Note: the PDK is modified. The flow below ran on IHP SG13G2 with a modified .lib file, in which the cells' delays, pin capacitances and power were randomly rescaled. The results are therefore not those of the original IHP SG13G2. The other PDK files (.lef, .gds, wire RC) are unchanged.

### src/rtl/nios2_oci_trace_capture_monitor_pkg.sv
// Shared types and helpers for the OCI trace capture monitor.
//   state_e    : capture session state (idle, capture, drain, done)
//   sig_rotl1  : rotate-left-by-one of a value that is w bits wide (w <= SigMaxW)
//   sat_inc16  : 16-bit increment that sticks at 0xFFFF
package nios2_oci_tb_pkg;

    typedef enum logic [1:0] {
        StIdle,
        StCapture,
        StDrain,
        StDone
    } state_e;

    // Widest signature the rotate helper supports.
    localparam int unsigned SigMaxW = 64;

    function automatic logic [SigMaxW-1:0] sig_rotl1(input logic [SigMaxW-1:0] v,
                                                     input int unsigned         w);
        logic [SigMaxW-1:0] mask;
        mask = (w >= SigMaxW) ? '1 : ((SigMaxW'(1) << w) - SigMaxW'(1));
        return ((v << 1) | (v >> (w - 1))) & mask;
    endfunction

    function automatic logic [15:0] sat_inc16(input logic [15:0] v);
        return (v == 16'hFFFF) ? v : v + 16'd1;
    endfunction

endpackage

### src/rtl/nios2_oci_trace_capture_monitor_if.sv
// Drain port of the trace capture monitor: valid/ready stream of captured trace words.
//   rd_valid : an entry is presented
//   rd_ready : consumer accepts the entry this cycle
//   rd_data  : oldest buffered entry
interface nios2_oci_trace_capture_monitor_if #(
    parameter int unsigned BUF_W = 30
);
    logic             rd_valid;
    logic             rd_ready;
    logic [BUF_W-1:0] rd_data;

    modport master (output rd_valid, output rd_data, input rd_ready);
    modport slave  (input rd_valid, input rd_data, output rd_ready);
endinterface

### src/rtl/nios2_oci_trace_ring.sv
// DEPTH x BUF_W register-array circular buffer.
//   clear     : synchronous return to empty (pointers and count)
//   push      : write wdata at the write pointer
//   overwrite : with push, replace the oldest entry (caller asserts only when full)
//   pop       : retire the entry at the read pointer
//   rdata     : entry at the read pointer, combinational
//   full/empty/count : occupancy, count in 0..DEPTH
module nios2_oci_trace_ring #(
    parameter int unsigned BUF_W = 30,
    parameter int unsigned DEPTH = 16
) (
    input  logic                     clk,
    input  logic                     reset_n,
    input  logic                     clear,
    input  logic                     push,
    input  logic                     overwrite,
    input  logic                     pop,
    input  logic [BUF_W-1:0]         wdata,
    output logic [BUF_W-1:0]         rdata,
    output logic                     full,
    output logic                     empty,
    output logic [$clog2(DEPTH):0]   count
);
    localparam int unsigned AW = $clog2(DEPTH);
    localparam int unsigned CW = AW + 1;

    logic [BUF_W-1:0] mem [DEPTH];
    logic [AW-1:0]    wr_ptr_q, rd_ptr_q;
    logic [CW-1:0]    count_q;

    assign full  = (count_q == CW'(DEPTH));
    assign empty = (count_q == '0);
    assign count = count_q;
    assign rdata = mem[rd_ptr_q];

    always_ff @(posedge clk or negedge reset_n) begin
        if (!reset_n) begin
            wr_ptr_q <= '0;
            rd_ptr_q <= '0;
            count_q  <= '0;
        end else if (clear) begin
            wr_ptr_q <= '0;
            rd_ptr_q <= '0;
            count_q  <= '0;
        end else begin
            if (push) wr_ptr_q <= wr_ptr_q + AW'(1);
            // An overwrite retires the oldest entry as the new one lands.
            if (pop || (push && overwrite)) rd_ptr_q <= rd_ptr_q + AW'(1);
            if (push && !overwrite && !pop) begin
                count_q <= count_q + CW'(1);
            end else if (pop && !push) begin
                count_q <= count_q - CW'(1);
            end
        end
    end

    // Contents are cleared on reset so the drain data output reads zero out of reset.
    always_ff @(posedge clk or negedge reset_n) begin
        if (!reset_n) begin
            for (int i = 0; i < int'(DEPTH); i++) mem[i] <= '0;
        end else if (push) begin
            mem[wr_ptr_q] <= wdata;
        end
    end

endmodule

### src/rtl/nios2_oci_trace_capture_monitor.sv
// Trace capture monitor: records each new debug-trace word (marked by a change of dct_count)
// into a ring buffer while capturing, keeps a rotate-XOR signature and an event count, and
// drains the buffer over a valid/ready port once the test is ending.
//   clk, reset_n          : clock, asynchronous active-low reset
//   arm                   : pulse starting a session (from idle or done)
//   dct_buffer, dct_count : trace compressor data word and count
//   test_ending           : level, leave capture and start draining
//   test_has_ended        : level, sets the sticky ended flag; also leaves capture
//   rd                    : drain stream (master side)
//   entry_count           : entries held; total_count: events this session (saturating)
//   overflow              : sticky, event hit a full buffer; signature: running signature
//   busy, done            : capturing or draining / session finished
// BUF_W must not exceed nios2_oci_tb_pkg::SigMaxW.
module nios2_oci_trace_capture_monitor
    import nios2_oci_tb_pkg::*;
#(
    parameter int unsigned BUF_W     = 30,
    parameter int unsigned CNT_W     = 4,
    parameter int unsigned DEPTH     = 16,
    parameter int unsigned OVERWRITE = 0
) (
    input  logic                                    clk,
    input  logic                                    reset_n,
    input  logic                                    arm,
    input  logic [BUF_W-1:0]                        dct_buffer,
    input  logic [CNT_W-1:0]                        dct_count,
    input  logic                                    test_ending,
    input  logic                                    test_has_ended,
    nios2_oci_trace_capture_monitor_if.master       rd,
    output logic [$clog2(DEPTH):0]                  entry_count,
    output logic [15:0]                             total_count,
    output logic                                    overflow,
    output logic [BUF_W-1:0]                        signature,
    output logic                                    busy,
    output logic                                    done
);
    state_e             state_q, state_d;
    logic [CNT_W-1:0]   count_q;
    logic               ended_q;
    logic [15:0]        total_q;
    logic               ovf_q;
    logic [BUF_W-1:0]   sig_q;
    logic [SigMaxW-1:0] sig_rot;
    logic [BUF_W-1:0]   sig_next;

    logic ring_full, ring_empty;
    logic start, cap_event, accept, ovr, pop;

    assign start     = arm && ((state_q == StIdle) || (state_q == StDone));
    assign cap_event = (state_q == StCapture) && (dct_count != count_q);
    assign accept    = cap_event && (!ring_full || (OVERWRITE != 0));
    assign ovr       = cap_event && ring_full && (OVERWRITE != 0);
    assign rd.rd_valid = (state_q == StDrain) && !ring_empty;
    assign pop       = rd.rd_valid && rd.rd_ready;

    assign sig_rot  = sig_rotl1(SigMaxW'(sig_q), BUF_W);
    assign sig_next = sig_rot[BUF_W-1:0] ^ dct_buffer;

    nios2_oci_trace_ring #(
        .BUF_W (BUF_W),
        .DEPTH (DEPTH)
    ) u_ring (
        .clk       (clk),
        .reset_n   (reset_n),
        .clear     (start),
        .push      (accept),
        .overwrite (ovr),
        .pop       (pop),
        .wdata     (dct_buffer),
        .rdata     (rd.rd_data),
        .full      (ring_full),
        .empty     (ring_empty),
        .count     (entry_count)
    );

    always_comb begin
        state_d = state_q;
        unique case (state_q)
            StIdle:    if (arm) state_d = StCapture;
            StCapture: if (test_ending || test_has_ended) state_d = StDrain;
            StDrain:   if (ring_empty && ended_q) state_d = StDone;
            StDone:    if (arm) state_d = StCapture;
            default:   state_d = StIdle;
        endcase
    end

    always_ff @(posedge clk or negedge reset_n) begin
        if (!reset_n) begin
            state_q <= StIdle;
            count_q <= '0;
            ended_q <= 1'b0;
            total_q <= '0;
            ovf_q   <= 1'b0;
            sig_q   <= '0;
        end else begin
            state_q <= state_d;
            // Sampled every cycle, so entering capture never sees a stale count.
            count_q <= dct_count;
            if (start) begin
                ended_q <= 1'b0;
                total_q <= '0;
                ovf_q   <= 1'b0;
                sig_q   <= '0;
            end else begin
                if (test_has_ended && (state_q != StIdle)) ended_q <= 1'b1;
                if (cap_event) total_q <= sat_inc16(total_q);
                if (cap_event && ring_full) ovf_q <= 1'b1;
                if (accept) sig_q <= sig_next;
            end
        end
    end

    assign total_count = total_q;
    assign overflow    = ovf_q;
    assign signature   = sig_q;
    assign busy        = (state_q == StCapture) || (state_q == StDrain);
    assign done        = (state_q == StDone);

endmodule
### src/flat_wrapper.sv
// flat-port wrapper written by rule: the top's interface ports become plain ports
module nios2_oci_trace_capture_monitor_flat import nios2_oci_tb_pkg::*;
#(
    parameter int unsigned BUF_W     = 30,
    parameter int unsigned CNT_W     = 4,
    parameter int unsigned DEPTH     = 16,
    parameter int unsigned OVERWRITE = 0
)
  (clk, reset_n, arm, dct_buffer, dct_count, test_ending, test_has_ended, entry_count, total_count, overflow, signature, busy, done, rd_rd_valid, rd_rd_data, rd_rd_ready);
  nios2_oci_trace_capture_monitor_if #(.BUF_W(BUF_W)) rd_i ();
  input  logic clk;
  input  logic reset_n;
  input  logic arm;
  input  logic [BUF_W-1:0] dct_buffer;
  input  logic [CNT_W-1:0] dct_count;
  input  logic test_ending;
  input  logic test_has_ended;
  output logic [$clog2(DEPTH):0] entry_count;
  output logic [15:0] total_count;
  output logic overflow;
  output logic [BUF_W-1:0] signature;
  output logic busy;
  output logic done;
  output wire logic [$bits(rd_i.rd_valid)-1:0] rd_rd_valid;
  output wire logic [$bits(rd_i.rd_data)-1:0] rd_rd_data;
  input wire logic [$bits(rd_i.rd_ready)-1:0] rd_rd_ready;
  assign rd_rd_valid = rd_i.rd_valid;
  assign rd_rd_data = rd_i.rd_data;
  assign rd_i.rd_ready = rd_rd_ready;
  nios2_oci_trace_capture_monitor #(.BUF_W(BUF_W), .CNT_W(CNT_W), .DEPTH(DEPTH), .OVERWRITE(OVERWRITE)) u_core (.clk(clk), .reset_n(reset_n), .arm(arm), .dct_buffer(dct_buffer), .dct_count(dct_count), .test_ending(test_ending), .test_has_ended(test_has_ended), .rd(rd_i), .entry_count(entry_count), .total_count(total_count), .overflow(overflow), .signature(signature), .busy(busy), .done(done));
endmodule
### config.mk
export PLATFORM = ihp-sg13g2
export DESIGN_NAME = nios2_oci_trace_capture_monitor_flat
export DESIGN_NICKNAME = d
export VERILOG_FILES = /design/src/rtl/nios2_oci_trace_capture_monitor_pkg.sv /design/src/rtl/nios2_oci_trace_capture_monitor_if.sv /design/src/rtl/nios2_oci_trace_ring.sv /design/src/rtl/nios2_oci_trace_capture_monitor.sv /design/src/flat_wrapper.sv
export SDC_FILE = /design/constraint.sdc
export NUM_CORES = 1
export LEC_CHECK = 0
export ABC_CLOCK_PERIOD_IN_PS = 2200
export BUFFER_PORTS_ARGS = -buffer_cell sg13g2_buf_2
export CAP_MARGIN = 20
export CORE_MARGIN = 22
export CORE_UTILIZATION = 50
export CTS_CLUSTER_DIAMETER = 30
export DETAILED_ROUTE_END_ITERATION = 8
export LIB_FILES = /design/modified/sg13g2_stdcell_typ_1p20V_25C.lib
export PLACE_DENSITY = 0.7
export REMOVE_ABC_BUFFERS = 1
export SYNTH_ARGS = -nofsm -noshare
export SYNTH_HDL_FRONTEND = slang
export SYNTH_SLANG_ARGS = --single-unit
### constraint.sdc
create_clock -name clk -period 2.2 [get_ports clk]
set_input_delay 0.22 -clock clk [delete_from_list [all_inputs] [get_ports clk]]
set_output_delay 0.22 -clock clk [all_outputs]
set_load 0.02 [all_outputs]
### ihp-sg13g2_excerpts/config.mk
# Excerpt of ihp-sg13g2/config.mk
# The design's config.mk overrides what is set with ?=.
export DONT_USE_CELLS += \
sg13g2_lgcp_1 \
sg13g2_sighold \
sg13g2_slgcp_1 \
sg13g2_dfrbp_2
export IO_PLACER_V ?= Metal2
export IO_PLACER_H ?= Metal3
export CORE_MARGIN ?= 17.5
export PLACE_DENSITY ?= 0.65
export MIN_ROUTING_LAYER    ?= Metal2
export MAX_ROUTING_LAYER    ?= Metal5
### ihp-sg13g2_excerpts/tech.lef
# Excerpt of ihp-sg13g2/lef/sg13g2_tech.lef
LAYER Metal1
  TYPE ROUTING ;
  DIRECTION HORIZONTAL ;
  PITCH 0.42 ;
  WIDTH 0.16 ;
END Metal1
LAYER Metal2
  TYPE ROUTING ;
  DIRECTION VERTICAL ;
  PITCH 0.48 ;
  WIDTH 0.20 ;
END Metal2
LAYER Metal3
  TYPE ROUTING ;
  DIRECTION HORIZONTAL ;
  PITCH 0.42 ;
  WIDTH 0.20 ;
END Metal3
LAYER Metal4
  TYPE ROUTING ;
  DIRECTION VERTICAL ;
  PITCH 0.48 ;
  WIDTH 0.20 ;
END Metal4
LAYER Metal5
  TYPE ROUTING ;
  DIRECTION HORIZONTAL ;
  PITCH 0.42 ;
  WIDTH 0.20 ;
END Metal5
# Excerpt of ihp-sg13g2/lef/sg13g2_stdcell.lef
SITE CoreSite
  CLASS CORE ;
  SIZE 0.48 BY 3.78 ;
END CoreSite
### ihp-sg13g2_excerpts/setRC.tcl
# Excerpt of ihp-sg13g2/setRC.tcl
# Resistance in kohm and capacitance in pF, per um of wire. Final timing uses extracted values instead.
set_layer_rc -layer Metal2 -resistance 2.53519E-03 -capacitance 1.69121E-04
set_layer_rc -layer Metal3 -resistance 1.54329E-03 -capacitance 1.82832E-04
set_layer_rc -layer Metal4 -resistance 6.31424E-04 -capacitance 1.66454E-04
set_layer_rc -layer Metal5 -resistance 6.84051E-04 -capacitance 8.57431E-05
set_wire_rc -signal -resistance 2.07259E-03 -capacitance 1.73072E-04
set_wire_rc -clock -resistance 2.48603E-03 -capacitance 1.44812E-04
### ihp-sg13g2_excerpts/modified/cells.lib
/* modified .lib (not the original values) */
/* Excerpt of the modified library that the flow read. Cells: for some kinds of gate, the type with
   the most total area after synthesis of the first run. Some cells of the worst setup path after
   synthesis of the first run are included. Some of that path's arcs have their delay table, with
   only the index points near the path's slews and loads. Of an arc's conditions, only those that
   set its delay on the path are kept. Further tables are examples, with their first few index
   points only. Everything else is left out. */
/* /design/modified/sg13g2_stdcell_typ_1p20V_25C.lib (modified) */
library (sg13g2_stdcell_typ_1p20V_25C) {
  delay_model : table_lookup;
  capacitive_load_unit (1,pf);
  leakage_power_unit : "1pW";
  time_unit : "1ns";
  voltage_unit : "1V";
  nom_voltage : 1.2;
  power_lut_template (POWER_7x7ds1) {
    variable_1 : input_transition_time;
    variable_2 : total_output_net_capacitance;
  }
  lu_table_template (TIMING_DELAY_7x7ds1) {
    variable_1 : input_net_transition;
    variable_2 : total_output_net_capacitance;
  }
  power_lut_template (passive_POWER_7x1ds1) {
    variable_1 : input_transition_time;
  }
  cell (sg13g2_a221oi_1) {
    area : 14.5152;
    cell_leakage_power : 126.285;
    pin (Y) {
      direction : "output";
      function : "!((A1*A2)+(B1*B2)+C1)";
      max_capacitance : 0.3;
      timing () {
        related_pin : "A1";
        timing_sense : negative_unate;
        timing_type : combinational;
        cell_rise (TIMING_DELAY_7x7ds1) {
          index_1 ("0.0186, 0.0966, 0.174");
          index_2 ("0.001, 0.0234, 0.039");
          values ( \
            "0.134555, 0.387261, 0.5606", \
            "0.170273, 0.425628, 0.599398", \
            "0.195062, 0.454549, 0.628688" \
          );
        }
      }
    }
    pin (A1) {
      direction : "input";
      capacitance : 0.00341153;
    }
    pin (A2) {
      direction : "input";
      capacitance : 0.00345284;
    }
    pin (B1) {
      direction : "input";
      capacitance : 0.00336321;
    }
    pin (B2) {
      direction : "input";
      capacitance : 0.00347368;
    }
    pin (C1) {
      direction : "input";
      capacitance : 0.00328429;
    }
  }
  cell (sg13g2_and2_1) {
    area : 9.072;
    cell_leakage_power : 180.269;
    pin (X) {
      direction : "output";
      function : "(A*B)";
      max_capacitance : 0.3;
      timing () {
        related_pin : "B";
        timing_sense : positive_unate;
        timing_type : combinational;
        cell_fall (TIMING_DELAY_7x7ds1) {
          index_1 ("0.0186, 0.0966, 0.174, 0.3294");
          index_2 ("0.001, 0.0234");
          values ( \
            "0.0620592, 0.119145", \
            "0.0983396, 0.156567", \
            "0.122071, 0.18166", \
            "0.155754, 0.218856" \
          );
        }
      }
    }
    pin (A) {
      direction : "input";
      capacitance : 0.00272054;
    }
    pin (B) {
      direction : "input";
      capacitance : 0.00271365;
    }
  }
  cell (sg13g2_buf_1) {
    area : 7.2576;
    cell_leakage_power : 114.73;
    pin (X) {
      direction : "output";
      function : "A";
      max_capacitance : 0.3;
      internal_power () {
        related_pin : "A";
        rise_power (POWER_7x7ds1) {
          index_1 ("0.0186, 0.0966");
          index_2 ("0.001, 0.0234, 0.039");
          values ( \
            "0.00502869, 0.00538949, 0.00538022", \
            "0.00478988, 0.00508562, 0.0051532" \
          );
        }
      }
    }
    pin (A) {
      direction : "input";
      capacitance : 0.00194652;
    }
  }
  cell (sg13g2_buf_4) {
    area : 14.5152;
    pin (X) {
      direction : "output";
      function : "A";
      max_capacitance : 1.2;
      timing () {
        related_pin : "A";
        timing_sense : positive_unate;
        timing_type : combinational;
        cell_rise (TIMING_DELAY_7x7ds1) {
          index_1 ("0.0966, 0.174");
          index_2 ("0.001, 0.0936, 0.156");
          values ( \
            "0.127195, 0.21397, 0.263456", \
            "0.160538, 0.250107, 0.299403" \
          );
        }
      }
    }
    pin (A) {
      direction : "input";
      capacitance : 0.00318385;
    }
  }
  cell (sg13g2_dfrbpq_1) {
    area : 48.9888;
    cell_leakage_power : 377.782;
    pin (Q) {
      direction : "output";
      function : "IQ";
      max_capacitance : 0.3;
      timing () {
        related_pin : "CLK";
        timing_sense : non_unate;
        timing_type : rising_edge;
        cell_rise (TIMING_DELAY_7x7ds1) {
          index_1 ("0.0186, 0.0966");
          index_2 ("0.001, 0.0234");
          values ( \
            "0.223526, 0.316825", \
            "0.277253, 0.371374" \
          );
        }
      }
    }
    pin (CLK) {
      direction : "input";
      capacitance : 0.00274198;
      internal_power () {
        rise_power (passive_POWER_7x1ds1) {
          index_1 ("0.0186, 0.0966");
          values ( \
            "0.00607574, 0.00586328" \
          );
        }
      }
    }
    pin (D) {
      direction : "input";
      capacitance : 0.00140542;
    }
    pin (RESET_B) {
      direction : "input";
      capacitance : 0.00503579;
    }
    ff (IQ,IQN) {
      clear : "RESET_B'";
      clocked_on : "CLK";
      next_state : "D";
    }
  }
  cell (sg13g2_inv_1) {
    area : 5.4432;
    cell_leakage_power : 58.593;
    pin (Y) {
      direction : "output";
      function : "!(A)";
      max_capacitance : 0.3;
      timing () {
        related_pin : "A";
        timing_sense : negative_unate;
        timing_type : combinational;
        cell_rise (TIMING_DELAY_7x7ds1) {
          index_1 ("0.0186, 0.0966, 0.174");
          index_2 ("0.001, 0.0234");
          values ( \
            "0.0370165, 0.152814", \
            "0.0717001, 0.229282", \
            "0.0890267, 0.289854" \
          );
        }
      }
    }
    pin (A) {
      direction : "input";
      capacitance : 0.00272408;
    }
  }
  cell (sg13g2_mux2_1) {
    area : 18.144;
    cell_leakage_power : 206.925;
    pin (X) {
      direction : "output";
      function : "(!S*A0)+(S*A1)";
      max_capacitance : 0.3;
      timing () {
        related_pin : "S";
        timing_sense : negative_unate;
        timing_type : combinational;
        when : "(A0 * !A1)";
        cell_rise (TIMING_DELAY_7x7ds1) {
          index_1 ("0.0186, 0.0966");
          index_2 ("0.001, 0.0234");
          values ( \
            "0.116718, 0.186652", \
            "0.150352, 0.220391" \
          );
        }
      }
      internal_power () {
        related_pin : "S";
        rise_power (POWER_7x7ds1) {
          index_1 ("0.0186, 0.0966");
          index_2 ("0.001, 0.0234");
          values ( \
            "0.00807833, 0.00841706", \
            "0.00799703, 0.00831859" \
          );
        }
      }
    }
    pin (A0) {
      direction : "input";
      capacitance : 0.00266933;
    }
    pin (A1) {
      direction : "input";
      capacitance : 0.00276923;
    }
    pin (S) {
      direction : "input";
      capacitance : 0.0048483;
    }
  }
  cell (sg13g2_nand3_1) {
    area : 9.072;
    cell_leakage_power : 87.1848;
    pin (Y) {
      direction : "output";
      function : "!(A*B*C)";
      max_capacitance : 0.3;
      timing () {
        related_pin : "C";
        timing_sense : negative_unate;
        timing_type : combinational;
        cell_fall (TIMING_DELAY_7x7ds1) {
          index_1 ("0.0186, 0.0966, 0.174");
          index_2 ("0.001, 0.0234");
          values ( \
            "0.0554366, 0.186738", \
            "0.0804061, 0.21705", \
            "0.0968923, 0.242678" \
          );
        }
      }
    }
    pin (A) {
      direction : "input";
      capacitance : 0.00316775;
    }
    pin (B) {
      direction : "input";
      capacitance : 0.00331044;
    }
    pin (C) {
      direction : "input";
      capacitance : 0.00327709;
    }
  }
  cell (sg13g2_nor2_1) {
    area : 7.2576;
    cell_leakage_power : 96.1913;
    pin (Y) {
      direction : "output";
      function : "!(A+B)";
      max_capacitance : 0.3;
    }
    pin (A) {
      direction : "input";
      capacitance : 0.00334475;
    }
    pin (B) {
      direction : "input";
      capacitance : 0.00321097;
    }
  }
  cell (sg13g2_nor4_2) {
    area : 21.7728;
    pin (Y) {
      direction : "output";
      function : "!(A+B+C+D)";
      max_capacitance : 0.6;
      timing () {
        related_pin : "B";
        timing_sense : negative_unate;
        timing_type : combinational;
        cell_fall (TIMING_DELAY_7x7ds1) {
          index_1 ("0.0186, 0.0966");
          index_2 ("0.001, 0.0468, 0.078");
          values ( \
            "0.0521129, 0.152317, 0.216727", \
            "0.110263, 0.239154, 0.306951" \
          );
        }
      }
    }
    pin (A) {
      direction : "input";
      capacitance : 0.00633477;
    }
    pin (B) {
      direction : "input";
      capacitance : 0.00628888;
    }
    pin (C) {
      direction : "input";
      capacitance : 0.00623927;
    }
    pin (D) {
      direction : "input";
      capacitance : 0.00608737;
    }
  }
  cell (sg13g2_o21ai_1) {
    area : 9.072;
    cell_leakage_power : 163.366;
    pin (Y) {
      direction : "output";
      function : "!((A1+A2)*B1)";
      max_capacitance : 0.3;
      timing () {
        related_pin : "A1";
        timing_sense : negative_unate;
        timing_type : combinational;
        cell_rise (TIMING_DELAY_7x7ds1) {
          index_1 ("0.0186, 0.0966, 0.174");
          index_2 ("0.001, 0.0234");
          values ( \
            "0.0661731, 0.221391", \
            "0.0943948, 0.253472", \
            "0.112745, 0.280927" \
          );
        }
      }
    }
    pin (A1) {
      direction : "input";
      capacitance : 0.00401214;
    }
    pin (A2) {
      direction : "input";
      capacitance : 0.00397531;
    }
    pin (B1) {
      direction : "input";
      capacitance : 0.00381946;
    }
  }
  cell (sg13g2_or2_1) {
    area : 9.072;
    cell_leakage_power : 90.767;
    pin (X) {
      direction : "output";
      function : "(A+B)";
      max_capacitance : 0.3;
      timing () {
        related_pin : "A";
        timing_sense : positive_unate;
        timing_type : combinational;
        cell_rise (TIMING_DELAY_7x7ds1) {
          index_1 ("0.0186, 0.0966, 0.174");
          index_2 ("0.001, 0.0234, 0.039");
          values ( \
            "0.0992054, 0.21532, 0.291762", \
            "0.164614, 0.281649, 0.358185", \
            "0.206795, 0.325361, 0.401824" \
          );
        }
      }
    }
    pin (A) {
      direction : "input";
      capacitance : 0.00212313;
    }
    pin (B) {
      direction : "input";
      capacitance : 0.00197552;
    }
  }
  cell (sg13g2_xnor2_1) {
    area : 14.5152;
    cell_leakage_power : 227.877;
    pin (Y) {
      direction : "output";
      function : "!(A^B)";
      max_capacitance : 0.3;
      timing () {
        related_pin : "A";
        timing_sense : non_unate;
        timing_type : combinational;
        cell_rise (TIMING_DELAY_7x7ds1) {
          index_1 ("0.0186, 0.0966");
          index_2 ("0.001, 0.0234, 0.039");
          values ( \
            "0.0565719, 0.193872, 0.287401", \
            "0.0852153, 0.227326, 0.321234" \
          );
        }
      }
    }
    pin (A) {
      direction : "input";
      capacitance : 0.00489096;
    }
    pin (B) {
      direction : "input";
      capacitance : 0.00442683;
    }
  }
}
The following results are with the modified .lib, not the original.
==> Word-level counts from Yosys, hierarchy flattened <==
Cells that the tools add are included.
{ "word_totals": {"in_bits": 40, "output_inout_bits": 85, "reg_bits": 547, "wordCells": 103} }
{ "op_classes": {"n_reduce_logical": 30, "n_lt_le_gt_ge": 3, "n_mux": 26, "n_bitwise": 4, "n_eq_ne": 10, "add_sub_neg": 5} }
{ "ops": {"columns": ["cell", "n"], "rows": [
  ["$bwmux 480", 1],
  ["$mux 30", 5],
  ["$bmux 30 s4", 1],
  ["$demux 30 s4", 1],
  ["$mux 16", 3],
  ["$or 30x1->30", 1],
  ["$xor 30x30->30", 1],
  ["$add 16x1->16 const B", 1],
  ["$eq 16x16->1 const B", 1],
  ["$mux 4", 4],
  ["$mux 5", 3],
  ["$reduce_bool 2->1", 6],
  ["$logic_and 1x1->1", 11],
  ["$ge 5x5->1 const B", 2],
  ["$not 4->5", 2],
  ["$add 4x1->4 const B", 2],
  ["$mux 2", 3],
  ["$ne 2x1->1 const B", 3],
  ["$pmux 2 s3", 1],
  ["$add 5x1->5 const B", 1],
  ["$eq 5x5->1 const B", 1],
  ["$logic_not 5->1", 1],
  ["$lt 5x1->1 const B", 1],
  ["$sub 5x1->5 const B", 1],
  ["12 further kinds", 21]
]} }

==> Depth between registers and ports, before layout <==
Gate-level depths: netlist of the first run.
{ "depth": {"word_depth": 8, "mapped_depth": 11, "ltp_nobuf": 6} }

==> By module <==
From an unflattened synthesis of the first run, not the netlist that was laid out.
{ "hier_totals": {"cells_unflattened": 1932, "area_unflattened_um2": 47866.9} }
{ "by_module_without_submodules": {"columns": ["module", "area_per_inst_um2", "instances", "cells_per_inst", "seq_area_each_um2"], "rows": [
  ["nios2_oci_trace_ring", 43020.6, 1, 1662, 24151.5],
  ["nios2_oci_trace_capture_monitor", 4846.3, 1, 270, 2645.4]
]} }

==> Worst setup path before layout of the first run <==
OpenSTA, ideal clock, no wires.
{ "synth_path": {"path_kind": "reg-to-reg", "from": "register u_core.u_ring.count_q[1], in the netlist u_core.u_ring.count[1]", "to": "register u_core.u_ring.mem[102] (netlist name)", "arrival_ns": 1.977, "n_path_buf": 4, "path_slack_ns": 0.054, "t_required_ns": 2.031, "setup_ns": 0.169, "path_stages_with_launch": 11, "synth_period_minus_slack_ns": 2.146, "cell_sequence": "dfrbpq_1 > buf_4 > nor4_2 > and2_1 > buf_4 > nor4_2 > nor2b_2 > nand3_1 > buf_4 > buf_16 > mux2_1"} }
{ "synth_via": {"elab_chain_len": 3} }
{ "synth_rtl": {"columns": ["item", "line", "source"], "rows": [
  ["start: declaration", "nios2_oci_trace_ring.sv:29", "logic [CW-1:0] count_q;"],
  ["start signal: assignment", "nios2_oci_trace_ring.sv:50", "count_q <= count_q + CW'(1);"],
  ["start signal: assignment", "nios2_oci_trace_ring.sv:52", "count_q <= count_q - CW'(1);"],
  ["$eq 5x5->1", "nios2_oci_trace_ring.sv:31", "assign full = (count_q == CW'(DEPTH));"],
  ["$logic_not 1->1", "nios2_oci_trace_capture_monitor.sv:51", "assign accept = cap_event && (!ring_full || (OVERWRITE != 0));"],
  ["$logic_and 1x1->1", "nios2_oci_trace_capture_monitor.sv:51", null],
  ["end signal: indexed assignment", "nios2_oci_trace_ring.sv:62", "mem[wr_ptr_q] <= wdata;"],
  ["end: declaration", "nios2_oci_trace_ring.sv:27", "logic [BUF_W-1:0] mem [DEPTH];"]
]} }
Every way passes these cells.
A chain may end at the register's enable or synchronous reset.

==> Worst setup path after layout of the first run <==
{ "layout_path": {"from": "input port dct_count[2]", "to": "register u_core.u_ring.mem[97] (netlist name)"} }
{ "layout_via": {"elab_chain_len": 3} }
{ "layout_rtl": {"columns": ["item", "line", "source"], "rows": [
  ["start: declaration", "flat_wrapper.sv:15", "input logic [CNT_W-1:0] dct_count;"],
  ["$ne 4x4->1", "nios2_oci_trace_capture_monitor.sv:50", "assign cap_event = (state_q == StCapture) && (dct_count != count_q);"],
  ["$logic_and 1x1->1", "nios2_oci_trace_capture_monitor.sv:50", null],
  ["$logic_and 1x1->1", "nios2_oci_trace_capture_monitor.sv:51", null]
]} }
Every way passes these cells.

==> The excerpt's cells in the synthesized netlist of the first run <==
{ "synth_cell_usage": {"columns": ["cell_type", "n", "area_um2"], "rows": [
  ["dfrbpq_1", 547, 26796.9],
  ["mux2_1", 527, 9561.9],
  ["buf_1", 145, 1052.4],
  ["o21ai_1", 62, 562.5],
  ["xnor2_1", 37, 537.1],
  ["nand3_1", 54, 489.9],
  ["nor2_1", 51, 370.1],
  ["a221oi_1", 16, 232.2],
  ["buf_4", 9, 130.6],
  ["and2_1", 11, 99.8],
  ["inv_1", 13, 70.8],
  ["nor4_2", 3, 65.3],
  ["or2_1", 5, 45.4],
  ["types not in the excerpt (23)", 323, 6393.5],
  ["all cells", 1803, 46408.3]
]} }

==> Cell delays on the worst setup path before layout of the first run <==
OpenSTA, ideal clock, no wires.
{ "synth_launch": {"path_kind": "reg-to-reg", "launch_clk_at_ns": 0.0000} }
{ "synth_path_arcs": {"columns": ["cell_type", "arc", "edge_in_out", "in_slew_ns", "load_pF", "arc_delay_ns", "t_out_ns"], "rows": [
  ["dfrbpq_1", "CLK->Q", "rise->rise", 0.0000, 0.0233, 0.3035, 0.3035],
  ["buf_4", "A->X", "rise->rise", 0.1470, 0.0249, 0.1718, 0.4753],
  ["nor4_2", "B->Y", "rise->fall", 0.0532, 0.0124, 0.1060, 0.5812],
  ["and2_1", "B->X", "fall->fall", 0.1379, 0.0030, 0.1164, 0.6976],
  ["buf_4", "A->X", "fall->fall", 0.0250, 0.0188, 0.0880, 0.7856],
  ["nor4_2", "C->Y", "fall->rise", 0.0334, 0.0151, 0.3313, 1.1170],
  ["nor2b_2", "B_N->Y", "rise->rise", 0.3576, 0.0134, 0.4046, 1.5216],
  ["nand3_1", "C->Y", "rise->fall", 0.1575, 0.0030, 0.1065, 1.6281],
  ["buf_4", "A->X", "fall->fall", 0.0597, 0.0432, 0.1262, 1.7544],
  ["buf_16", "A->X", "fall->fall", 0.0543, 0.0480, 0.1000, 1.8544],
  ["mux2_1", "S->X", "fall->rise", 0.0294, 0.0014, 0.1226, 1.9770]
]} }
{ "synth_path_end": {"arrival_ns": 1.9770, "t_required_ns": 2.0311, "path_slack_ns": 0.0540} }

The following results are with the modified .lib, not the original.
==> results of run 1 <==
synthesized netlist by cell type, types with 3 or more instances:
| library cell | n | area (sq um) |
|---|---|---|
| sg13g2_nand2_1 | 34 | 247 |
| sg13g2_buf_4 | 9 | 131 |
| sg13g2_buf_16 | 3 | 136 |
| sg13g2_nor3_1 | 6 | 54.4 |
| sg13g2_and3_1 | 4 | 50.8 |
| sg13g2_nand3_1 | 54 | 490 |
| sg13g2_nor4_2 | 3 | 65.3 |
| sg13g2_o21ai_1 | 62 | 562 |
| sg13g2_and2_1 | 11 | 99.8 |
| sg13g2_inv_1 | 13 | 70.8 |
| sg13g2_a21oi_1 | 24 | 218 |
| sg13g2_dfrbpq_1 | 547 | 26800 |
| sg13g2_buf_8 | 9 | 212 |
| sg13g2_mux4_1 | 107 | 4080 |
| sg13g2_nor2b_1 | 16 | 145 |
| sg13g2_nor2_1 | 51 | 370 |
| sg13g2_a221oi_1 | 16 | 232 |
| sg13g2_a22oi_1 | 11 | 119 |
| sg13g2_buf_1 | 145 | 1050 |
| sg13g2_xnor2_1 | 37 | 537 |
| sg13g2_xor2_1 | 11 | 160 |
| sg13g2_nand2b_1 | 21 | 191 |
| sg13g2_nand3b_1 | 3 | 38.1 |
| sg13g2_mux2_1 | 527 | 9560 |
| sg13g2_nand4_1 | 13 | 142 |
| sg13g2_buf_2 | 48 | 435 |
| sg13g2_or2_1 | 5 | 45.4 |
flip-flops by register name, summed over array words and instances (netlist names):
signal / count
u_core.u_ring.count: 5
u_core.u_ring.mem: 480
u_core.overflow: 1
u_core.count_q: 4
u_core.ended_q: 1
u_core.total_count: 16
u_core.signature: 30
u_core.u_ring.rd_ptr_q: 4
u_core.state_q: 2
u_core.u_ring.wr_ptr_q: 4
cells by family after synthesis:
group | after synthesis | share of synthesized area (%)
buffers and inverters | 227 | 4.39
xor gates and xnor gates | 48 | 1.50
AOI/OAI and AO/OA | 115 | 2.49
DFF | 547 | 57.7
muxes | 634 | 29.4
and+or+nand+nor | 232 | 4.48
final timing paths:
path,startpoint,endpoint,slack [ns],depth (start not counted)
max in group asynchronous,reset_n,u_core.u_ring.mem[75]$_DFFE_PN0P_,1.04,4
worst min-delay path,arm,u_core.total_count[14]$_DFFE_PN0P_,0.07,2
worst max-delay path,dct_count[2],u_core.u_ring.mem[97]$_DFFE_PN0P_,-0.30,14
min in group asynchronous,reset_n,u_core.u_ring.mem[200]$_DFFE_PN0P_,0.35,2
worst min register to register,u_core.u_ring.mem[334]$_DFFE_PN0P_,u_core.u_ring.mem[334]$_DFFE_PN0P_,0.41,1
worst max register to register,u_core.count_q[2]$_DFF_PN0_,u_core.u_ring.mem[97]$_DFFE_PN0P_,-0.27,12
metrics by stage:
step / setup WS [ns] / cells / TNS (ns) / utilization [%] / instance area [sq um]
4_1_cts: -0.186 / 2474 / -2.85 / 65.8 / 60600
3_5_place_dp: -0.215 / 2127 / -16.41 / 53.0 / 48800
3_3_place_gp: -0.160 / 2126 / -10.95 / 53.0 / 48700
5_1_grt: -0.345 / 2537 / -54.95 / 68.5 / 63000
6_report: -0.296 / 2537 / -30.74 / 68.5 / 63000
2_1_floorplan: -3.55 / 1589 / -804.15 / - / 44400
worst reg2reg max path, delay by kind of cell (launching register included):
kind | cells | stage delay, ns
buffers and inverters | 6 | 0.76
flip-flops | 1 | 0.24
XOR/XNOR | 1 | 0.16
multiplexers | 1 | 0.15
AND/OR/NAND/NOR | 4 | 0.97
where the power goes:
group,internal (mW),total [mW],switching [mW]
logic,4.00,7.49,3.49
registers,9.03,9.91,0.884
clock network,12.7,17.4,4.65
area by class of cell:
cell class              count  area share (%)
flip-flops and latches    547            42.5
multi-input cells        1029            28.1
clock buffers             226            15.7
repair buffers            641            12.7
clock inverters            81           0.916
inverters                  13           0.118
routing by layer:
layer   share of wire [%]  vias to the layer above  GRT usage [%]
Metal1                  -                     8463              -
Metal2                 54                     8575           25.8
Metal3                 43                      364           16.8
Metal4                2.8                        7          0.244
Metal5              0.027                        -              0
timing repair:
item,in CTS,in global routing
gates resized for setup,158,239
setup endpoints to repair,222,478
hold buffers,16,9
gates cloned,0,0
pin swaps,15,35
setup buffers,24,61
hold endpoints to repair,38,39
==> impl_metrics.xml, run 1 <==
<?xml version="1.0" encoding="UTF-8"?>
<metrics>
  <group name="worst_setup_path">
    <metric name="worst_setup_path_type" unit="">in2reg</metric>
    <metric name="critical_path_arrival" unit="ns">2.76</metric>
    <metric name="cpLargestDelayFamily" unit="">buffers and inverters</metric>
    <metric name="critPathCaptureType" unit="">register</metric>
    <metric name="most_frequent_cell_on_the_critical_path" unit="">sg13g2_buf_2</metric>
    <metric name="worstPathRequired" unit="ns">2.46</metric>
    <metric name="slowest_cell_on_crit_path" unit="">sg13g2_nor2b_2</metric>
    <metric name="critical_path.n_buffers_inverters" unit="">8</metric>
    <metric name="path_max_fanout" unit="">6</metric>
    <metric name="worst_setup_path_start_kind" unit="">primary input</metric>
    <metric name="slowest_delay" unit="ns">0.44</metric>
    <metric name="path_cells" unit="">dlygate4sd3_1 -&gt; buf_2 -&gt; xor2_1 -&gt; nor4_2 -&gt; buf_2 -&gt; buf_1 -&gt; nor4_2 -&gt; nor2b_2 -&gt; buf_1 -&gt; nand3_1 -&gt; buf_2 -&gt; buf_2 -&gt; buf_8 -&gt; mux2_1</metric>
  </group>
  <group name="global_routing">
    <metric name="grt_start_max_net_pins" unit="">17</metric>
    <metric name="grt-ovfl-total" unit="">0</metric>
    <metric name="grtUsageTotal" unit="%">10.5</metric>
    <metric name="vias_in_the_first_global_route" unit="">18329</metric>
    <metric name="initial_antenna_violation_count" unit="">0</metric>
    <metric name="grt_pass1_wl" unit="mm">146</metric>
  </group>
  <group name="final_layout">
    <metric name="final-seq-area" unit="sq um">26800</metric>
    <metric name="final_common_cell" unit="">sg13g2_dfrbpq_1</metric>
    <metric name="final_cell_mix" unit="">544 x sg13g2_dfrbpq_1, 527 x sg13g2_mux2_1, 279 x sg13g2_buf_1, 240 x sg13g2_buf_16, 192 x sg13g2_buf_2</metric>
    <metric name="multi_input_comb_area" unit="sq um">17700</metric>
    <metric name="fillerInstances" unit="">3501</metric>
    <metric name="drive_gt1_share" unit="%">25.5</metric>
    <metric name="finish.net_count" unit="">2467</metric>
    <metric name="relative_area_change_from_synthesis_to_final_layout" unit="%">35.8</metric>
    <metric name="antenna_cells" unit="">0</metric>
  </group>
  <group name="routing">
    <metric name="starting_drc_count_in_detailed_routing" unit="">862</metric>
    <metric name="drtAntennaViolNets" unit="">0</metric>
    <metric name="drt_pass_1_iters" unit="">5</metric>
    <metric name="wire_length_on_metal4" unit="mm">2.91</metric>
    <metric name="metal3RoutedLength" unit="mm">44.9</metric>
    <metric name="routedWlPerCell" unit="microns">40.8</metric>
    <metric name="drt_drc_violations_left" unit="">0</metric>
    <metric name="final_wirelength" unit="mm">104</metric>
    <metric name="metal2_length" unit="mm">55.8</metric>
    <metric name="routed_via_density" unit="">6.86</metric>
    <metric name="num_vias" unit="">17409</metric>
  </group>
  <group name="placed_design">
    <metric name="portBuffers" unit="">124</metric>
    <metric name="detailedPlacementHpwl" unit="mm">69.6</metric>
    <metric name="gp_routability_congestion" unit="">0.506</metric>
  </group>
  <group name="synth">
    <metric name="synthesis.area_per_instance" unit="sq um">25.7</metric>
    <metric name="ys_seq_area_share" unit="%">57.7</metric>
    <metric name="netlist-cell-type-count" unit="">36</metric>
    <metric name="syn_inst" unit="">1803</metric>
    <metric name="synth_ff_type" unit="">sg13g2_dfrbpq_1</metric>
    <metric name="synthesis.yosys.warnings" unit="">1</metric>
    <metric name="ys_seq_elements" unit="">547</metric>
    <metric name="mappedNetlistArea" unit="sq um">46400</metric>
  </group>
  <group name="cts">
    <metric name="clkSinkCount" unit="">547</metric>
    <metric name="h-tree-depth" unit="">5</metric>
    <metric name="cts_root_buffer" unit="">sg13g2_buf_16</metric>
    <metric name="worst_skew_pair_later_pin_latency" unit="ns">0.45</metric>
    <metric name="clk_pin_slew" unit="ns">0.02</metric>
    <metric name="clk_path_buf_depth" unit="">4</metric>
    <metric name="cts-buffers-inserted" unit="">195</metric>
    <metric name="cts_tree" unit="">built</metric>
  </group>
  <group name="worst_hold_path">
    <metric name="min_path_type" unit="">in2reg</metric>
  </group>
  <group name="power_and_ir_drop">
    <metric name="p_leak" unit="nW">2390</metric>
    <metric name="ir_worst_vdd" unit="mV">9.75</metric>
    <metric name="power_density" unit="nW/um^2">552</metric>
    <metric name="report.power.total" unit="mW">34.8</metric>
  </group>
  <group name="die">
    <metric name="die_area" unit="sq um">122000</metric>
    <metric name="row_count" unit="">80</metric>
    <metric name="core_region_area" unit="sq um">92000</metric>
    <metric name="chipHeight" unit="microns">349</metric>
    <metric name="floorplan.initialDensity" unit="%">50.4</metric>
    <metric name="tapCellCount" unit="">0</metric>
    <metric name="die_width" unit="microns">349</metric>
    <metric name="io-pin-count" unit="">125</metric>
  </group>
  <group name="timing">
    <metric name="worst_pin_slew" unit="ns">0.678</metric>
    <metric name="final_max_slew_viol_count" unit="">0</metric>
    <metric name="timing.final.setup_violations" unit="">276</metric>
    <metric name="fin_skew" unit="ns">0.0177</metric>
    <metric name="final_min_period_over_clock_period" unit="%">113</metric>
    <metric name="max_freq" unit="MHz">401</metric>
    <metric name="number_of_max_fanout_violations_in_the_final_report" unit="">1</metric>
    <metric name="layout_min_cycle_time" unit="ns">2.50</metric>
    <metric name="slew_headroom" unit="%">73.0</metric>
    <metric name="grt_setup_unrepaired" unit="">true</metric>
    <metric name="fin_worst_hold_slack" unit="ns">0.0663</metric>
    <metric name="number_of_hold_violations_in_the_final_report" unit="">0</metric>
    <metric name="final_setup_slack_of_the_worst_path" unit="ns">-0.296</metric>
  </group>
  <group name="status">
    <metric name="violations_in_the_final_reports" unit="">max-fanout violations, negative setup slack</metric>
    <metric name="result_of_the_run" unit="">complete, but fails checks</metric>
  </group>
  <group name="flow_run">
    <metric name="cap_violations" unit="">0</metric>
  </group>
</metrics>
Power figures use the tool's default switching activity.
==> inputs of run 2 (changes only) <==
--- a/config.mk
+++ b/config.mk
@@ -5,7 +5,7 @@
 export SDC_FILE = /design/constraint.sdc
 export NUM_CORES = 1
 export LEC_CHECK = 0
-export ABC_CLOCK_PERIOD_IN_PS = 2200
+export ABC_CLOCK_PERIOD_IN_PS = 2100
 export BUFFER_PORTS_ARGS = -buffer_cell sg13g2_buf_2
 export CAP_MARGIN = 20
 export CORE_MARGIN = 22
@@ -13,8 +13,9 @@
 export CTS_CLUSTER_DIAMETER = 30
 export DETAILED_ROUTE_END_ITERATION = 8
 export LIB_FILES = /design/modified/sg13g2_stdcell_typ_1p20V_25C.lib
-export PLACE_DENSITY = 0.7
+export PLACE_DENSITY = 0.72
 export REMOVE_ABC_BUFFERS = 1
+export SLEW_MARGIN = 10
 export SYNTH_ARGS = -nofsm -noshare
 export SYNTH_HDL_FRONTEND = slang
 export SYNTH_SLANG_ARGS = --single-unit
==> constraint.sdc (replaced) <==
create_clock -name clk -period 2.1 [get_ports clk]
set_input_delay 0.21 -clock clk [delete_from_list [all_inputs] [get_ports clk]]
set_output_delay 0.21 -clock clk [all_outputs]
set_load 0.02 [all_outputs]
The following results are with the modified .lib, not the original.
==> run 2 against run 1 <==
Against the previous run: combinational power grew 16%; final cell count grew 2.8%; cell area grew 3.9%; non-clock buffer count grew 84; the flow still finishes with violations (max-fanout violations, negative setup slack).
==> impl_metrics.xml, run 2 (synthesized netlist as in run 1, its figures left out) <==
<?xml version="1.0" encoding="UTF-8"?>
<metrics>
  <group name="timing">
    <metric name="number_of_max_fanout_violations_in_the_final_report" unit="">1</metric>
    <metric name="final_setup_slack_of_the_worst_path" unit="ns">-0.343</metric>
    <metric name="fin_worst_hold_slack" unit="ns">0.0582</metric>
    <metric name="grt_setup_unrepaired" unit="">true</metric>
    <metric name="final_max_slew_viol_count" unit="">0</metric>
    <metric name="max_freq" unit="MHz">409</metric>
    <metric name="layout_min_cycle_time" unit="ns">2.44</metric>
    <metric name="worst_pin_slew" unit="ns">0.748</metric>
    <metric name="number_of_hold_violations_in_the_final_report" unit="">0</metric>
    <metric name="final_min_period_over_clock_period" unit="%">116</metric>
    <metric name="timing.final.setup_violations" unit="">476</metric>
    <metric name="slew_headroom" unit="%">70.2</metric>
    <metric name="tns" unit="ns">-75.87</metric>
    <metric name="fin_skew" unit="ns">0.0190</metric>
  </group>
  <group name="cts">
    <metric name="h-tree-depth" unit="">5</metric>
    <metric name="clkSinkCount" unit="">547</metric>
    <metric name="worst_skew_pair_later_pin_latency" unit="ns">0.45</metric>
    <metric name="clk_path_buf_depth" unit="">4</metric>
    <metric name="clk_pin_slew" unit="ns">0.03</metric>
    <metric name="cts-buffers-inserted" unit="">188</metric>
    <metric name="cts_root_buffer" unit="">sg13g2_buf_16</metric>
    <metric name="cts_tree" unit="">built</metric>
  </group>
  <group name="worst_setup_path">
    <metric name="number_of_gates_on_the_worst_path_with_buffers_counted" unit="">10</metric>
    <metric name="critical_path_arrival" unit="ns">2.23</metric>
    <metric name="worst_setup_path_type" unit="">reg2out</metric>
    <metric name="worst_setup_path_startpoint" unit="">u_core.u_ring.rd_ptr_q[2]$_DFFE_PN0P_</metric>
    <metric name="path_cells" unit="">buf_8 -&gt; buf_1 -&gt; buf_8 -&gt; nor2b_2 -&gt; a21oi_1 -&gt; o21ai_1 -&gt; a21oi_2 -&gt; or2_1 -&gt; a221oi_1 -&gt; buf_2</metric>
    <metric name="path_max_fanout" unit="">6</metric>
    <metric name="most_frequent_cell_on_the_critical_path" unit="">sg13g2_buf_8</metric>
    <metric name="worst_setup_path_start_kind" unit="">register</metric>
    <metric name="cpLargestDelayFamily" unit="">compound AO/OA/AOI/OAI gates</metric>
    <metric name="critPathCaptureType" unit="">primary output</metric>
    <metric name="critical_path.n_buffers_inverters" unit="">4</metric>
    <metric name="slowest_delay" unit="ns">0.31</metric>
    <metric name="rr_startpoint" unit="">u_core.count_q[3]$_DFF_PN0_</metric>
    <metric name="worstSetupEndpoint" unit="">rd_rd_data[13]</metric>
    <metric name="rr_worst_depth" unit="">11</metric>
    <metric name="worstReg2RegEnd" unit="">u_core.u_ring.mem[330]$_DFFE_PN0P_</metric>
    <metric name="worst-r2r-setup-slack" unit="ns">-0.32</metric>
    <metric name="slowest_cell_on_crit_path" unit="">sg13g2_dfrbpq_2</metric>
    <metric name="worstPathRequired" unit="ns">1.89</metric>
  </group>
  <group name="routing">
    <metric name="routed_via_density" unit="">7.49</metric>
    <metric name="drt_drc_violations_left" unit="">0</metric>
    <metric name="routedWlPerCell" unit="microns">48.3</metric>
    <metric name="final_wirelength" unit="mm">126</metric>
    <metric name="starting_drc_count_in_detailed_routing" unit="">1623</metric>
    <metric name="drt_pass_1_iters" unit="">5</metric>
    <metric name="drtAntennaViolNets" unit="">0</metric>
    <metric name="num_vias" unit="">19537</metric>
  </group>
  <group name="final_layout">
    <metric name="drive_gt1_share" unit="%">27.9</metric>
    <metric name="regMostFlops" unit="">u_core.u_ring.mem</metric>
    <metric name="antenna_cells" unit="">0</metric>
    <metric name="fin_area" unit="sq um">65500</metric>
    <metric name="final_cell_mix" unit="">543 x sg13g2_dfrbpq_1, 526 x sg13g2_mux2_1, 288 x sg13g2_buf_1, 269 x sg13g2_buf_16, 189 x sg13g2_buf_2</metric>
    <metric name="fillerInstances" unit="">3178</metric>
    <metric name="relative_area_change_from_synthesis_to_final_layout" unit="%">41.1</metric>
    <metric name="finish.net_count" unit="">2544</metric>
    <metric name="largest_register_ff_count" unit="">480</metric>
    <metric name="final_common_cell" unit="">sg13g2_dfrbpq_1</metric>
  </group>
  <group name="die">
    <metric name="tapCellCount" unit="">0</metric>
    <metric name="core_region_area" unit="sq um">92000</metric>
    <metric name="floorplan.initialDensity" unit="%">50.4</metric>
    <metric name="chipHeight" unit="microns">349</metric>
    <metric name="die_area" unit="sq um">122000</metric>
    <metric name="row_count" unit="">80</metric>
    <metric name="io-pin-count" unit="">125</metric>
    <metric name="die_width" unit="microns">349</metric>
  </group>
  <group name="global_routing">
    <metric name="grt-ovfl-total" unit="">0</metric>
    <metric name="initial_antenna_violation_count" unit="">0</metric>
    <metric name="grt_pass1_wl" unit="mm">165</metric>
    <metric name="grt_start_max_net_pins" unit="">17</metric>
    <metric name="grtUsageTotal" unit="%">12.0</metric>
    <metric name="vias_in_the_first_global_route" unit="">19403</metric>
  </group>
  <group name="placed_design">
    <metric name="placement.cell_area" unit="sq um">49100</metric>
    <metric name="detailedPlacementHpwl" unit="mm">70.7</metric>
    <metric name="portBuffers" unit="">124</metric>
    <metric name="gp_routability_congestion" unit="">0.508</metric>
    <metric name="place_worst_setup_slack" unit="ns">-0.273</metric>
  </group>
  <group name="flow_run">
    <metric name="cap_violations" unit="">0</metric>
  </group>
  <group name="worst_hold_path">
    <metric name="min_path_type" unit="">in2reg</metric>
  </group>
  <group name="status">
    <metric name="result_of_the_run" unit="">complete, but fails checks</metric>
    <metric name="violations_in_the_final_reports" unit="">max-fanout violations, negative setup slack</metric>
  </group>
  <group name="power_and_ir_drop">
    <metric name="power_density" unit="nW/um^2">568</metric>
    <metric name="ir_worst_vdd" unit="mV">7.80</metric>
    <metric name="p_leak" unit="nW">2350</metric>
  </group>
</metrics>
[run 2: cell types whose count changed in the layout (fill, tap and decap cells not counted), moves of 8 or more]
cell | before | now
sg13g2_inv_4 | 14 | 6
sg13g2_buf_1 | 279 | 288
sg13g2_nor2_1 | 42 | 33
sg13g2_buf_16 | 240 | 269
sg13g2_buf_8 | 101 | 151
sg13g2_nor2_2 | 10 | 19
[run 2: worst reg2reg max path, stage delays in order, from the launching register on]
cell             delay, ns
sg13g2_dfrbpq_1       0.25
sg13g2_xor2_1         0.16
sg13g2_nor4_2         0.16
sg13g2_buf_2          0.16
sg13g2_nor4_2         0.34
sg13g2_nor2b_2        0.35
sg13g2_buf_2          0.14
sg13g2_buf_2          0.10
sg13g2_nand2_2        0.16
sg13g2_buf_8          0.19
sg13g2_buf_16         0.10
sg13g2_mux2_1         0.14
[run 2: worst min path at each step]
stage                                         endpoint      startpoint  slack, ns  cells past startpoint
floorplan                  u_core.count_q[0]$_DFF_PN0_    dct_count[0]       0.26                      0
global placement           u_core.count_q[3]$_DFF_PN0_    dct_count[3]       0.34                      1
detailed placement         u_core.count_q[1]$_DFF_PN0_    dct_count[1]       0.34                      1
CTS                 u_core.u_ring.mem[276]$_DFFE_PN0P_   dct_buffer[6]     0.0003                      2
global route        u_core.u_ring.mem[263]$_DFFE_PN0P_  dct_buffer[23]      0.002                      2
finish              u_core.u_ring.mem[197]$_DFFE_PN0P_  dct_buffer[17]       0.06                      2
[run 2: per-stage QoR]
| step | std cells | utilization, % | total power [mW] |
|---|---|---|---|
| 6_report | 2609 | 71.1 | 37.2 |
| 5_1_grt | 2609 | 71.1 | 38.2 |
| 4_1_cts | 2563 | 69.3 | 35.9 |
| 3_5_place_dp | 2169 | 53.4 | 17.3 |
| 3_3_place_gp | 2169 | 53.4 | 17.1 |
| 2_1_floorplan | 1589 | - | 15.1 |
[run 2: power by group]
group	total (mW)	internal (mW)	switching, mW
clock network	18.0	12.9	5.04
logic	8.67	4.51	4.16
registers	10.5	9.46	1.06
[run 2: layout make-up]
cell class | instances | area, sq um | share of cell area, %
Clock buffer | 223 | 9610 | 14.7
Clock inverter | 72 | 470 | 0.718
Inverter | 13 | 78.0 | 0.119
Multi-Input combinational cell | 1029 | 17800 | 27.1
Sequential cell | 547 | 26800 | 40.9
Timing Repair Buffer | 725 | 10700 | 16.4
[run 2: what timing repair did]
action                                 4_1_cts  5_1_grt
setup endpoints to repair                  480      539
pin swaps                                   56       47
endpoints found under the hold margin       53        9
gates resized for setup                    475      138
hold buffers                                20        4
setup buffers                               80       56
cloned                                       0        0
[run 2: per-layer routing]
layer	routed length (microns)	share of wire, %	track usage [%]
Metal4	9820	7.8	0.916
Metal5	42	0.033	0
Metal3	49600	39	17.9
Metal2	66600	53	30.5
